**src/rtl/uarch_pkg.sv**
```systemverilog
// uarch_pkg: shared micro-architecture widths and types for the fetch/decode path,
// including the instruction queue entry format and the canonical NOP.
package uarch_pkg;
  localparam int CPU_ADDR_BITS = 32;
  localparam int CPU_INST_BITS = 32;
  localparam int PIPE_WIDTH = 2;
  localparam int IBUF_DEPTH = 8;
  localparam logic [CPU_INST_BITS-1:0] INST_NOP = 32'h0000_0013;
  typedef struct packed {
    logic [CPU_ADDR_BITS-1:0] pc;
    logic [CPU_INST_BITS-1:0] inst;
  } ibuf_entry_t;
endpackage

```
**src/rtl/inst_queue.sv**
```systemverilog
// inst_queue: circular fetch-to-decode queue issuing aligned instruction pairs.
// Define IBUF_DRAIN_EN to issue a lone instruction padded with a NOP instead of waiting for a partner.
module inst_queue
  import uarch_pkg::*;
#(
  parameter int DEPTH = IBUF_DEPTH
) (
  input  logic                                      clk,
  input  logic                                      rst_n,
  input  logic                                      flush,
  input  logic [PIPE_WIDTH-1:0][CPU_ADDR_BITS-1:0]  fetch_pcs,
  input  logic [PIPE_WIDTH-1:0][CPU_INST_BITS-1:0]  fetch_insts,
  input  logic [PIPE_WIDTH-1:0]                     fetch_slot_val,
  output logic                                      ibuf_rdy,
  input  logic                                      decode_rdy,
  output logic [PIPE_WIDTH-1:0][CPU_ADDR_BITS-1:0]  inst_pcs,
  output logic [PIPE_WIDTH-1:0][CPU_INST_BITS-1:0]  insts,
  output logic                                      fetch_val,
  output logic [$clog2(DEPTH):0]                    occupancy
);
  localparam int AW = $clog2(DEPTH);
  localparam int PW = AW + 1;
  ibuf_entry_t mem_q [DEPTH];
  ibuf_entry_t e0, e1;
  logic [PW-1:0] head_q, head_d, tail_q, tail_d, count, push_n, pop_n;
  logic [AW-1:0] wr0, wr1, rd1;
  logic push, pop, lone;
  // Pointers carry a wrap bit, so full-width subtraction yields 0..DEPTH.
  assign count = tail_q - head_q;
  assign occupancy = count;
  assign ibuf_rdy = count <= PW'(DEPTH - 2);
  assign push = ibuf_rdy && |fetch_slot_val;
  assign push_n = PW'(fetch_slot_val[0]) + PW'(fetch_slot_val[1]);
`ifdef IBUF_DRAIN_EN
  assign lone = count == PW'(1);
`else
  assign lone = 1'b0;
`endif
  assign fetch_val = count >= PW'(2) || lone;
  assign pop = fetch_val && decode_rdy;
  assign pop_n = lone ? PW'(1) : PW'(2);
  assign head_d = flush ? '0 : pop ? head_q + pop_n : head_q;
  assign tail_d = flush ? '0 : push ? tail_q + push_n : tail_q;
  // Slot 1 lands right after slot 0 only when slot 0 was valid, compacting sparse fetches.
  assign wr0 = tail_q[AW-1:0];
  assign wr1 = tail_q[AW-1:0] + AW'(fetch_slot_val[0]);
  assign rd1 = head_q[AW-1:0] + AW'(1);
  always_comb begin
    e0 = mem_q[head_q[AW-1:0]];
    e1 = mem_q[rd1];
    if (lone) begin
      e1.pc = e0.pc + CPU_ADDR_BITS'(4);
      e1.inst = INST_NOP;
    end
    inst_pcs[0] = fetch_val ? e0.pc : '0;
    inst_pcs[1] = fetch_val ? e1.pc : '0;
    insts[0] = fetch_val ? e0.inst : '0;
    insts[1] = fetch_val ? e1.inst : '0;
  end
  always_ff @(posedge clk or negedge rst_n) begin
    if (!rst_n) begin
      head_q <= '0;
      tail_q <= '0;
    end else begin
      head_q <= head_d;
      tail_q <= tail_d;
    end
  end
  always_ff @(posedge clk) begin
    if (push && !flush) begin
      if (fetch_slot_val[0]) mem_q[wr0] <= '{pc: fetch_pcs[0], inst: fetch_insts[0]};
      if (fetch_slot_val[1]) mem_q[wr1] <= '{pc: fetch_pcs[1], inst: fetch_insts[1]};
    end
  end
endmodule

```
**config.mk**
```make
export PLATFORM = ihp-sg13g2
export DESIGN_NAME = inst_queue
export DESIGN_NICKNAME = d
export VERILOG_FILES = /design/src/rtl/uarch_pkg.sv /design/src/rtl/inst_queue.sv
export SDC_FILE = /design/constraint.sdc
export NUM_CORES = 1
export LEC_CHECK = 0
export ABC_AREA = 0
export BUFFER_PORTS_ARGS = -buffer_cell sg13g2_buf_2
export CAP_MARGIN = 20
export CORE_UTILIZATION = 35
export DETAILED_ROUTE_END_ITERATION = 10
export PLACE_DENSITY = 0.5
export SETUP_SLACK_MARGIN = 0.1
export SLEW_MARGIN = 0
export SYNTH_ARGS = -nofsm -noshare
export SYNTH_HDL_FRONTEND = slang
export SYNTH_SLANG_ARGS = --single-unit
```
**constraint.sdc**
```tcl
create_clock -name clk -period 1.8 [get_ports clk]
set_input_delay 0.09 -clock clk [delete_from_list [all_inputs] [get_ports clk]]
set_output_delay 0.09 -clock clk [all_outputs]
set_load 0.05 [all_outputs]
```
; ---- Word level (Yosys, flattened, before mapping)
; Memory sizes are Yosys's and may differ from the RTL's.
; Cells that the tools add are included.
[totals]
ram_bits = 512
memories = 1
reg_bits = 8
[classes]
addsub = 6
n_lt_le_gt_ge = 2
n_reduce_logical = 7
muxes = 14
[memory_table]
columns = name, words, word_bits, read_ports, rd_ports_with_merged_regs, wr, line_no
row1 = mem_q, 8, 64, 2, 0, 2, inst_queue.sv:23  ; ibuf_entry_t mem_q [DEPTH];
[ops]
columns = operator, n
row1 = $mux W32, 4
row2 = $mux W4, 4
row3 = $mux W1, 6
row4 = $add A4 B2 Y4, 1
row5 = $add A4 B2 Y4 const B, 1
row6 = $ge A4 B2 Y1 const B, 1
row7 = $le A4 B3 Y1 const B, 1
row8 = $reduce_bool A2 Y1, 2
row9 = $sub A4 B4 Y4, 1
row10 = $add A3 B1 Y3, 1
row11 = $add A3 B1 Y3 const B, 1
row12 = $logic_and A1 B1 Y1, 3
row13 = $add A1 B1 Y2, 1
row14 = $reduce_or A2 Y1, 1
row15 = $logic_not A1 Y1, 1

; ---- Depth between registers and ports, before layout
; Gate-level depths: netlist of the first run.
[depth]
ltp_word = 6
ltp_mapped = 12

; ---- Least setup slack after synthesis of the first run
; No wires, ideal clock.
[synth_path]
path_kind = register to register
from = reg tail_q[3]
to = mem mem_q[7][10] (netlist name)
slack_ns = 0.283
stages_incl_launch_ff = 12
required_time_ns = 1.678
t_arrival_ns = 1.395
cell_sequence = dfrbpq_1 > xnor2_1 > buf_4 > and2_1 > a22oi_1 > buf_4 > nand2b_2 > inv_4 > and4_2 > buf_16 > buf_16 > mux2_1
[synth_rtl]
columns = item, line_no
row1 = from (decl), inst_queue.sv:25  ; logic [PW-1:0] head_q, head_d, tail_q, tail_d, count, push_n, pop_n;
row2 = from (signal assigned), inst_queue.sv:66  ; tail_q <= tail_d;
row3 = to (decl), inst_queue.sv:23

==> key figures, run 1 <==
Status
  – Outcome: finished, violations left
  – Failing checks: fanout limit

Worst setup path
  – CP most frequent cell: buf_2
  – CP max-delay cell: dfrbpq_2
  – CP Class: flop to flop
  – CP endpoint kind: flop
  – R2R depth: 12
  – CP required: approximately 2.0 ns
  – Critical path peak fanout: 7
  – Max stage delay on crit path: roughly 0.22 ns
  – Worst r2r src: head_q[2]$_DFFE_PN0P_
  – CP Launch Point: head_q[2]$_DFFE_PN0P_
  – Startpoint Class: flop
  – Critical-path cell list: xnor2_1 > buf_1 > buf_2 > mux2_2 > nand2b_2 > buf_2 > nor3_2 > buf_2 > buf_16 > buf_16 > buf_1 > mux2_1
  – Critical path data arrival time: 1.94 ns

STA
  – Clock skew: 0.00881 ns
  – TNS Setup: 0 ns
  – RSZ-0062 raised after global routing: true
  – Fmax: ~580 MHz
  – Final min period: between 1.5 and 2 ns
  – Max-fanout violation count: 1
  – Final setup vio count: 0
  – Slew headroom: 0.897
  – Slew @ Worst Pin: between 0.2 and 0.3 ns
  – Tcrit/Tclk final: 0.954
  – Hold Fails Final Rpt: 0
  – Final Max Tran Viols: 0
  – Worst Slack Setup Final: ~0.083 ns

Logic synthesis
  – Yosys cell types: 37
  – Most instantiated cells after synthesis: 519 x dfrbpq_1, 454 x o21ai_1, 385 x mux2_1
  – Synth top area share: 0.459
  – #FFs+latches synth: 519
  – Post-Syn Area: roughly 55,000 sq um
  – Cells after synthesis: approximately 2,900
  – Synth Warn #: 1
  – Ys flop type: dfrbpq_1
  – Yosys top cell by area: dfrbpq_1
  – Synth area leaders: dfrbpq_1 46%, mux2_1 13%, mux4_1 8.8%
  – Average cell area after synthesis: roughly 19 sq um
  – Post-synthesis sequential area ratio: 0.459
  – Cell with the most instances after synthesis: dfrbpq_1

Floorplan
  – Initial Util: 0.354
  – Die width: between 400 and 500 microns
  – Area of the die: 187,000 sq um
  – Top Ports: roughly 270
  – FP Rows: between 100 and 150
  – Die Ht: ~430 microns
  – Core Region: between 150,000 and 200,000 sq um
  – Tap Cells: 0

Routing
  – Starting DRT DRC Count: ~950
  – Pre-Repair DR Iteration Count: 4
  – WL Metal3: around 62,000 microns
  – Detail-routed via count per cell: 5.70
  – Wl on Metal2: between 60,000 and 70,000 microns
  – DRC viols: 0
  – DR vias: roughly 23,000
  – Post-DRT Antenna Nets: 0
  – Routed wire length: between 100,000 and 150,000 microns
  – Routed Metal4 length: 1760 microns
  – WL per Instance: 32.4 microns

Placement
  – Post-DP HPWL: 102,000 microns
  – IO buf count: approximately 270
  – GPL Wtd Cong: 0.495
  – Place WS: -0.108 ns

Min path
  – Hold path start: fetch_slot_val[1]
  – WHS Path Cells: 4
  – HP Class: primary input to flop

Power
  – Pwr dens: about 740 nW/um^2
  – Lkg Pwr: 5890 nW
  – Pwr Total: 53.2 mW
  – Peak VDD IR: about 13,000 uV

Global route
  – Vias in the first global route: ~25,000
  – Largest net degree at the start of global routing: 17
  – All-Layer GR Usage: 0.0886
  – Antenna violations before repair: 1
  – First-pass GRT wire length: between 150,000 and 200,000 microns
  – GRT overflow: 0

Finish
  – Area Growth Syn to Fin: 29.1%
  – Nets: approximately 4,200
  – Number of diodes: 0
  – Layout Utilization: 0.458
  – Layout cell share with drive strength beyond 1: 0.179

Clock network
  – CTS tree: built
  – Root Buffer: buf_16
  – Clock sinks: slightly above 500
  – Clock-pin slew of the registers on the worst-case setup and hold paths: roughly 0.02 ns
  – Clock latency on the worst-skew pair: around 0.35 ns
  – Max clock buf depth: 3
  – Total CTS buffers: a little over 80
  – H-tree depth: 4

Job
  – Maxcap violations: 0
==> power breakdown <==
| group | switching, mW | internal [mW] | total [mW] |
|---|---|---|---|
| clock | 3.85 | 7.82 | 11.7 |
| sequential | 1.55 | 21.7 | 23.2 |
| combinational | 8.69 | 9.63 | 18.3 |
==> logic make-up after synthesis <==
group	count (synthesis)	synth area share
xor+xnor	12	0.00315
simple gates	644	0.103
mux	514	0.215
other cells	1	0.000131
buf+inv	581	0.112
compound gates	651	0.109
flops	519	0.459
==> sequential cells by signal, indices dropped and copies added (netlist names) <==
signal / flops
mem_q: 512
tail_q: 4
head_q: 3
==> metal layers <==
layer	share of wire	vias to the layer above	global-route usage
Metal1	-	12400	-
Metal5	0.00037	-	0
Metal3	0.47	221	0.155
Metal2	0.51	10400	0.202
Metal4	0.013	5	0.000510
==> path summary, 6_finish.rpt <==
kind                                     endpoint  slack [ns]
max                         mem_q[0][7]$_DFFE_PP_        0.08
min                         tail_q[2]$_DFFE_PN0P_        0.11
max reg2reg                 mem_q[0][7]$_DFFE_PP_        0.08
min in group asynchronous   head_q[3]$_DFFE_PN0P_        0.42
min reg2reg                mem_q[1][56]$_DFFE_PP_        0.28
max in group asynchronous   tail_q[0]$_DFFE_PN0P_        1.36
==> worst max-delay path, delay by kind of cell (launching register included) <==
kind | cells | cell delay, ns
AND/OR/NAND/NOR | 2 | 0.22
flip-flops | 1 | 0.22
XOR/XNOR | 1 | 0.11
buffers and inverters | 7 | 0.68
multiplexers | 2 | 0.36
==> through the flow <==
step / hold WS (ns) / area, sq um / cells
floorplan: 0.187 / 59100 / 3433
global placement: 0.273 / 60900 / 3740
detailed placement: 0.276 / 60900 / 3740
CTS: 0.0454 / 68700 / 3988
global route: 0.0595 / 71500 / 4045
finish: 0.110 / 71500 / 4045
==> placed cells by master (no fill, tap or decap), types with 3 or more instances in the layout <==
master	count
nor3_2	5
dfrbpq_1	512
buf_16	129
buf_8	169
a21oi_1	130
and2_1	125
nor2_2	3
buf_2	273
or4_1	64
buf_4	120
nor2_1	139
tiehi	512
xor2_1	4
nand2b_1	5
and2_2	6
dlygate4sd3_1	130
nand2_1	199
buf_1	175
nand3_1	75
o21ai_1	454
dfrbpq_2	7
mux2_1	385
mux4_1	128
nor2b_2	3
a22oi_1	67
xnor2_1	8
nand3b_1	4
inv_1	194
==> repair_timing <==
action / in CTS / in global routing
endpoints found under the hold margin: 392 / 0
setup endpoints to repair: 391 / 544
resized for setup: 200 / 301
setup buffers: 20 / 57
pin swaps: 11 / 33
hold buffers: 130 / 0
==> cell type report <==
type	count	area, sq um
Fill cell	9052	84800
Sequential cell	519	25400
Multi-Input combinational cell	1821	23800
Timing Repair Buffer	899	13000
Clock buffer	97	4400
Tie cell	512	3720
Inverter	196	1080
Clock inverter	1	5.44
Power figures use the tool's default switching activity.
==> run 2: changes to the inputs <==
CORE_UTILIZATION = 61   (was 35)
PLACE_DENSITY = not set   (was 0.5)
PLACE_DENSITY_LB_ADDON = 0.1   (was not set)
==> run 2 against run 1 <==
Effect of this change:
- the run still ends with fanout limit unresolved
- worst setup slack got worse by 0.070 ns
- fmax decreased by 3.9%
- flip-flop and latch count unchanged
- cell area decreased by 3.5%
- clock power about the same
- sequential share of layout area increased by 1.3 points
- combinational power decreased by 9%
- worst hold slack got worse by 0.067 ns
- wire length decreased by 4.1%
- global-route usage increased by 5.2 points
- via count increased by 7.3%
- highest routed layer unchanged
==> key figures, run 2 (same netlist as run 1, synthesis figures left out) <==
Routing
  – Pre-Repair DR Iteration Count: 5
  – DR top layer: Metal5
  – Routed wire length: roughly 130,000 microns
  – Post-DRT Antenna Nets: 0
  – Starting DRT DRC Count: between 1,500 and 2,000
  – Routed Metal4 length: around 6100 microns
  – Wl on Metal2: ~65,000 microns
  – DRC viols: 0
  – WL Metal3: roughly 55,000 microns
  – Detail-routed via count per cell: 6.23
  – DR vias: 24,700
  – WL per Instance: ~32 microns

Worst setup path
  – CP endpoint kind: flop
  – CP Class: flop to flop
  – Critical path data arrival time: 2.00 ns
  – CP required: ~2.0 ns
  – CP max-delay cell: mux2_2
  – Critical path peak fanout: 8
  – Buf/Inv on CP: 3
  – Startpoint Class: flop
  – Crit-path leading delay family: buffers and inverters
  – Max stage delay on crit path: 0.26 ns
  – Critical-path cell list: buf_2 > nand3b_1 > mux2_2 > nand3_1 > or2_1 > buf_8 > buf_1 > a22oi_1 > mux2_1

Floorplan
  – Core Region: 89,900 sq um
  – Die width: 336 microns
  – Top Ports: about 270
  – FP Rows: between 70 and 80
  – Initial Util: 0.616
  – Tap Cells: 0
  – Area of the die: approximately 110,000 sq um
  – Die Ht: between 300 and 400 microns

STA
  – Fmax: approximately 560 MHz
  – Slew @ Worst Pin: 0.258 ns
  – Worst Slack Setup Final: between 0.01 and 0.015 ns
  – Tcrit/Tclk final: 0.993
  – Clock skew: 0.0108 ns
  – Max-fanout violation count: 1
  – RSZ-0062 raised after global routing: true
  – Final min period: ~1.8 ns
  – TNS Setup: 0 ns
  – Hold Fails Final Rpt: 0
  – Final setup vio count: 0
  – Slew headroom: 0.897
  – Final Max Tran Viols: 0

Finish
  – Layout Utilization: 0.768
  – Number of diodes: 0
  – Final Non-Filler Cells: between 3,000 and 4,000
  – Area Growth Syn to Fin: 24.6%
  – Largest register FFs: around 510
  – Most frequent cells in the layout: 512 x dfrbpq_1, 512 x tiehi, 454 x o21ai_1
  – Nets: 4,093
  – Layout cell share with drive strength beyond 1: 0.175
  – Most flops, register: mem_q
  – Largest registers: mem_q (512), tail_q (4), head_q (3)

Global route
  – GRT overflow: 0
  – Vias in the first global route: approximately 25,000
  – All-Layer GR Usage: 0.141
  – Largest net degree at the start of global routing: 17
  – Antenna violations before repair: 0
  – First-pass GRT wire length: approximately 190,000 microns

Power
  – Clock share of power: 0.224
  – Sw frac: 0.272
  – Lkg Pwr: around 1900 nW
  – Seq pwr share: 0.453
  – Peak VDD IR: roughly 14,000 uV
  – Cell internal pwr: 37.5 mW
  – Logic pwr share: 0.323
  – Pwr Total: just over 50 mW
  – Pwr dens: 746 nW/um^2
  – NetSw: ~14 mW

Clock network
  – Clock-pin slew of the registers on the worst-case setup and hold paths: approximately 0.020 ns
  – CTS tree: built
  – Clock sinks: between 500 and 600
  – Clock latency on the worst-skew pair: roughly 0.34 ns
  – H-tree depth: 4
  – Total CTS buffers: 82
  – Root Buffer: buf_16
  – Max clock buf depth: 3

Placement
  – IO buf count: ~270
  – Place WS: -0.145 ns
  – Placed insts: 3,736
  – Post-DP HPWL: about 95,000 microns
  – GPL Wtd Cong: around 0.52

Status
  – Outcome: finished, violations left
  – Failing checks: fanout limit

Job
  – Maxcap violations: 0

Min path
  – HP Class: primary input to flop
run 2: cell types whose count changed in the layout (fill, tap and decap cells not counted):
cell / change
buf_1: -8
nor4_2: +1
buf_4: +34
and2_2: -6
nor4_1: -1
buf_16: -12
and2_1: +6
buf_2: +43
dlygate4sd3_1: -39
buf_8: -90
run 2: path summary, 6_finish.rpt:
kind	startpoint	end	slack, ns	depth (start not counted)
min	fetch_pcs[4]	mem_q[5][36]$_DFFE_PP_	0.04	3
max reg2reg	tail_q[0]$_DFFE_PN0P_	mem_q[7][54]$_DFFE_PP_	0.01	9
max in group asynchronous	rst_n	tail_q[0]$_DFFE_PN0P_	1.35	2
min reg2reg	mem_q[5][33]$_DFFE_PP_	mem_q[5][33]$_DFFE_PP_	0.28	2
min in group asynchronous	rst_n	head_q[1]$_DFFE_PN0P_	0.42	2
max	tail_q[0]$_DFFE_PN0P_	mem_q[7][54]$_DFFE_PP_	0.01	9
run 2: stage by stage:
step / cell area, sq um / hold WS (ns)
final: 69000 / 0.0431
after detailed placement: 60500 / 0.231
after global routing: 69000 / 0.00262
after CTS: 67100 / 0.000603
after global placement: 60500 / 0.232
after floorplan: 59100 / 0.187
run 2: per-layer routing:
metal,vias up,GRT usage
Metal5,-,0
Metal4,10,0.00509
Metal3,843,0.225
Metal2,11700,0.343
Metal1,12200,-
run 2: power by group through the flow:
| stage | clock, mW | combinational [mW] | sequential (mW) |
|---|---|---|---|
| 4_1_cts | 11.6 | 15.7 | 23.3 |
| 6_report | 11.6 | 16.6 | 23.3 |
| 5_1_grt | 12.0 | 17.7 | 23.6 |
| 3_5_place_dp | 0 | 15.0 | 23.4 |
| 3_3_place_gp | 0 | 14.6 | 23.2 |
| 2_1_floorplan | 0 | 11.6 | 22.7 |
run 2: cell type report:
type	count	area (sq um)
sequential	519	25400
multi-input combinational	1821	23800
fill	3537	20900
timing repair buffer	827	10600
clock buffer	97	4400
tie	512	3720
inverter	196	1080
clock inverter	1	5.44
run 2: worst min-delay path, stage by stage:
cell	delay [ns]
buf_2	0.09
o21ai_1	0.11
o21ai_1	0.05
run 2: what timing repair did:
item,4_1_cts,5_1_grt
gates resized for setup,144,252
setup buffers,20,28
endpoints found under the setup margin,579,580
pin swaps,8,17
hold buffers,91,0
hold endpoints to repair,293,0
==> run 3: changes to the inputs <==
CORE_UTILIZATION = 33   (was 61)
==> run 3 against run 2 <==
Effect of this change:
- the run still ends with fanout limit unresolved
- critical path depth grew 2
- clock skew up 0.0080 ns
- flip-flop and latch count unchanged
- total power is 4.0% higher
- fmax increased by 5.5%
- first-iteration DRC count is 37% lower
- non-clock buffer count rose by 38
- core utilization is 34 points lower
- global-route usage is 5.1 points lower
- critical path type unchanged
==> key figures, run 3 (same netlist as run 1, synthesis figures left out) <==
Floorplan
  – Tap Cells: 0
  – Area of the die: ~200,000 sq um
  – Initial Util: 0.332
  – Die width: roughly 440 microns
  – Die Ht: roughly 440 microns
  – Top Ports: between 200 and 300
  – Core Region: 167,000 sq um
  – FP Rows: between 100 and 150

Status
  – Outcome: finished, violations left
  – Failing checks: fanout limit

Min path
  – Hold path start: fetch_pcs[0]
  – HP Class: primary input to flop
  – WHS Path Cells: 3
  – Hold EP: mem_q[5][32]$_DFFE_PP_

Global route
  – Antenna violations before repair: 0
  – Vias in the first global route: around 25,000
  – Largest net degree at the start of global routing: 17
  – First-pass GRT wire length: 202,000 microns
  – All-Layer GR Usage: 0.0897
  – GRT overflow: 0

Placement
  – IO buf count: ~270
  – GPL Wtd Cong: a little under 0.5
  – Post-DP HPWL: 108,000 microns

Finish
  – Fillers: between 9,000 and 10,000
  – Most frequent cells in the layout: 512 x dfrbpq_1, 512 x tiehi, 454 x o21ai_1
  – Number of diodes: 0
  – Layout cell share with drive strength beyond 1: 0.182
  – Reg area: 25,400 sq um
  – Largest registers: mem_q (512), tail_q (4), head_q (3)
  – Largest register FFs: just over 500
  – Most flops, register: mem_q
  – Area Growth Syn to Fin: 28.6%
  – Multi-input logic area: 23,900 sq um
  – Nets: around 4,100

Worst setup path
  – Critical path peak fanout: 7
  – CP Class: flop to flop
  – Critical path data arrival time: between 1.5 and 2 ns
  – R2R depth: 11
  – CP required: between 2 and 2.5 ns
  – Crit Reg-Reg Endpoint: mem_q[0][2]$_DFFE_PP_
  – Startpoint Class: flop
  – CP Launch Point: head_q[3]$_DFFE_PN0P_
  – Worst r2r src: head_q[3]$_DFFE_PN0P_
  – FF-to-FF setup slack: approximately 0.11 ns
  – CP endpoint kind: flop

Clock network
  – Clock latency on the worst-skew pair: 0.35 ns
  – CTS tree: built
  – Clock sinks: ~520
  – Root Buffer: buf_16
  – Max clock buf depth: 3
  – Total CTS buffers: 82
  – H-tree depth: 4
  – Clock-pin slew of the registers on the worst-case setup and hold paths: ~0.020 ns

Job
  – Maxcap violations: 0

Power
  – Pwr Total: around 54 mW
  – Lkg Pwr: about 6600 nW
  – Peak VDD IR: around 11,000 uV
  – Pwr dens: between 700 and 800 nW/um^2

STA
  – Slew @ Worst Pin: around 0.27 ns
  – Max-fanout violation count: 1
  – Hold Fails Final Rpt: 0
  – Slew headroom: 0.891
  – Fmax: about 600 MHz
  – Clock skew: 0.0187 ns
  – Final setup vio count: 0
  – WHS: 0.0675 ns
  – RSZ-0062 raised after global routing: true
  – Tcrit/Tclk final: 0.941
  – Final min period: around 1.7 ns
  – Final Max Tran Viols: 0

Routing
  – Routed wire length: roughly 140,000 microns
  – Post-DRT Antenna Nets: 0
  – DR vias: 23,600
  – Detail-routed via count per cell: a little under 6
  – Pre-Repair DR Iteration Count: 4
  – WL per Instance: ~35 microns
  – Starting DRT DRC Count: approximately 1,100
  – DRC viols: 0
run 3: final cells by class:
class                           instances  share of cell area
Tie cell                              512              0.0522
Timing Repair Buffer                  865               0.178
Inverter                              196              0.0152
Sequential cell                       519               0.357
Multi-Input combinational cell       1821               0.336
Clock buffer                           97              0.0618
Clock inverter                          1           0.0000765
run 3: worst max-delay path by stage:
| stage | cells after the start | endpoint | slack, ns |
|---|---|---|---|
| after CTS | 8 | mem_q[0][2]$_DFFE_PP_ | 0.09 |
| after global routing | 10 | inst_pcs[29] | 0.006 |
| after detailed placement | 10 | mem_q[6][0]$_DFFE_PP_ | -0.001 |
| after global placement | 6 | inst_pcs[28] | 0.02 |
| after floorplan | 11 | mem_q[7][10]$_DFFE_PP_ | 0.28 |
| final | 11 | mem_q[0][2]$_DFFE_PP_ | 0.11 |
run 3: power by group:
part           total, mW  switching (mW)  internal (mW)
sequential          23.3            1.57           21.7
combinational       18.5            8.88           9.66
clock               11.7            3.90           7.82
run 3: what timing repair did:
action	4_1_cts	5_1_grt
hold buffers	128	1
setup buffers	13	42
endpoints found under the setup margin	213	602
hold endpoints to repair	400	2
gates resized for setup	223	300
cloned	0	0
pin swaps	8	29
run 3: through the flow:
step	setup WS, ns	instance area [sq um]	std cells	utilization	setup TNS [ns]
finish	0.106	71200	4011	0.426	0
global route	0.00607	71200	4011	0.426	0
CTS	0.0940	68600	3969	0.411	0
detailed placement	-0.00124	60900	3730	0.365	-0.00124
global placement	0.0198	60900	3730	0.365	0
floorplan	0.283	59100	3433	-	0
run 3: critical path, cell delays in order (launching register included):
cell and delay, ns:
dfrbpq_2 0.19, xnor2_1 0.09, buf_2 0.11, buf_8 0.08, and2_1 0.08, a22oi_1 0.08, buf_4 0.12, nand2b_2 0.17
nor3_2 0.17, buf_8 0.15, buf_4 0.16, mux2_1 0.18
run 3: per-layer routing:
metal   routed length, microns  up-vias  track usage
Metal1                       -    12300            -
Metal2                   76200    11000        0.219
Metal3                   60900      329        0.146
Metal4                    2390        0     0.000672
Metal5                       0        -            0
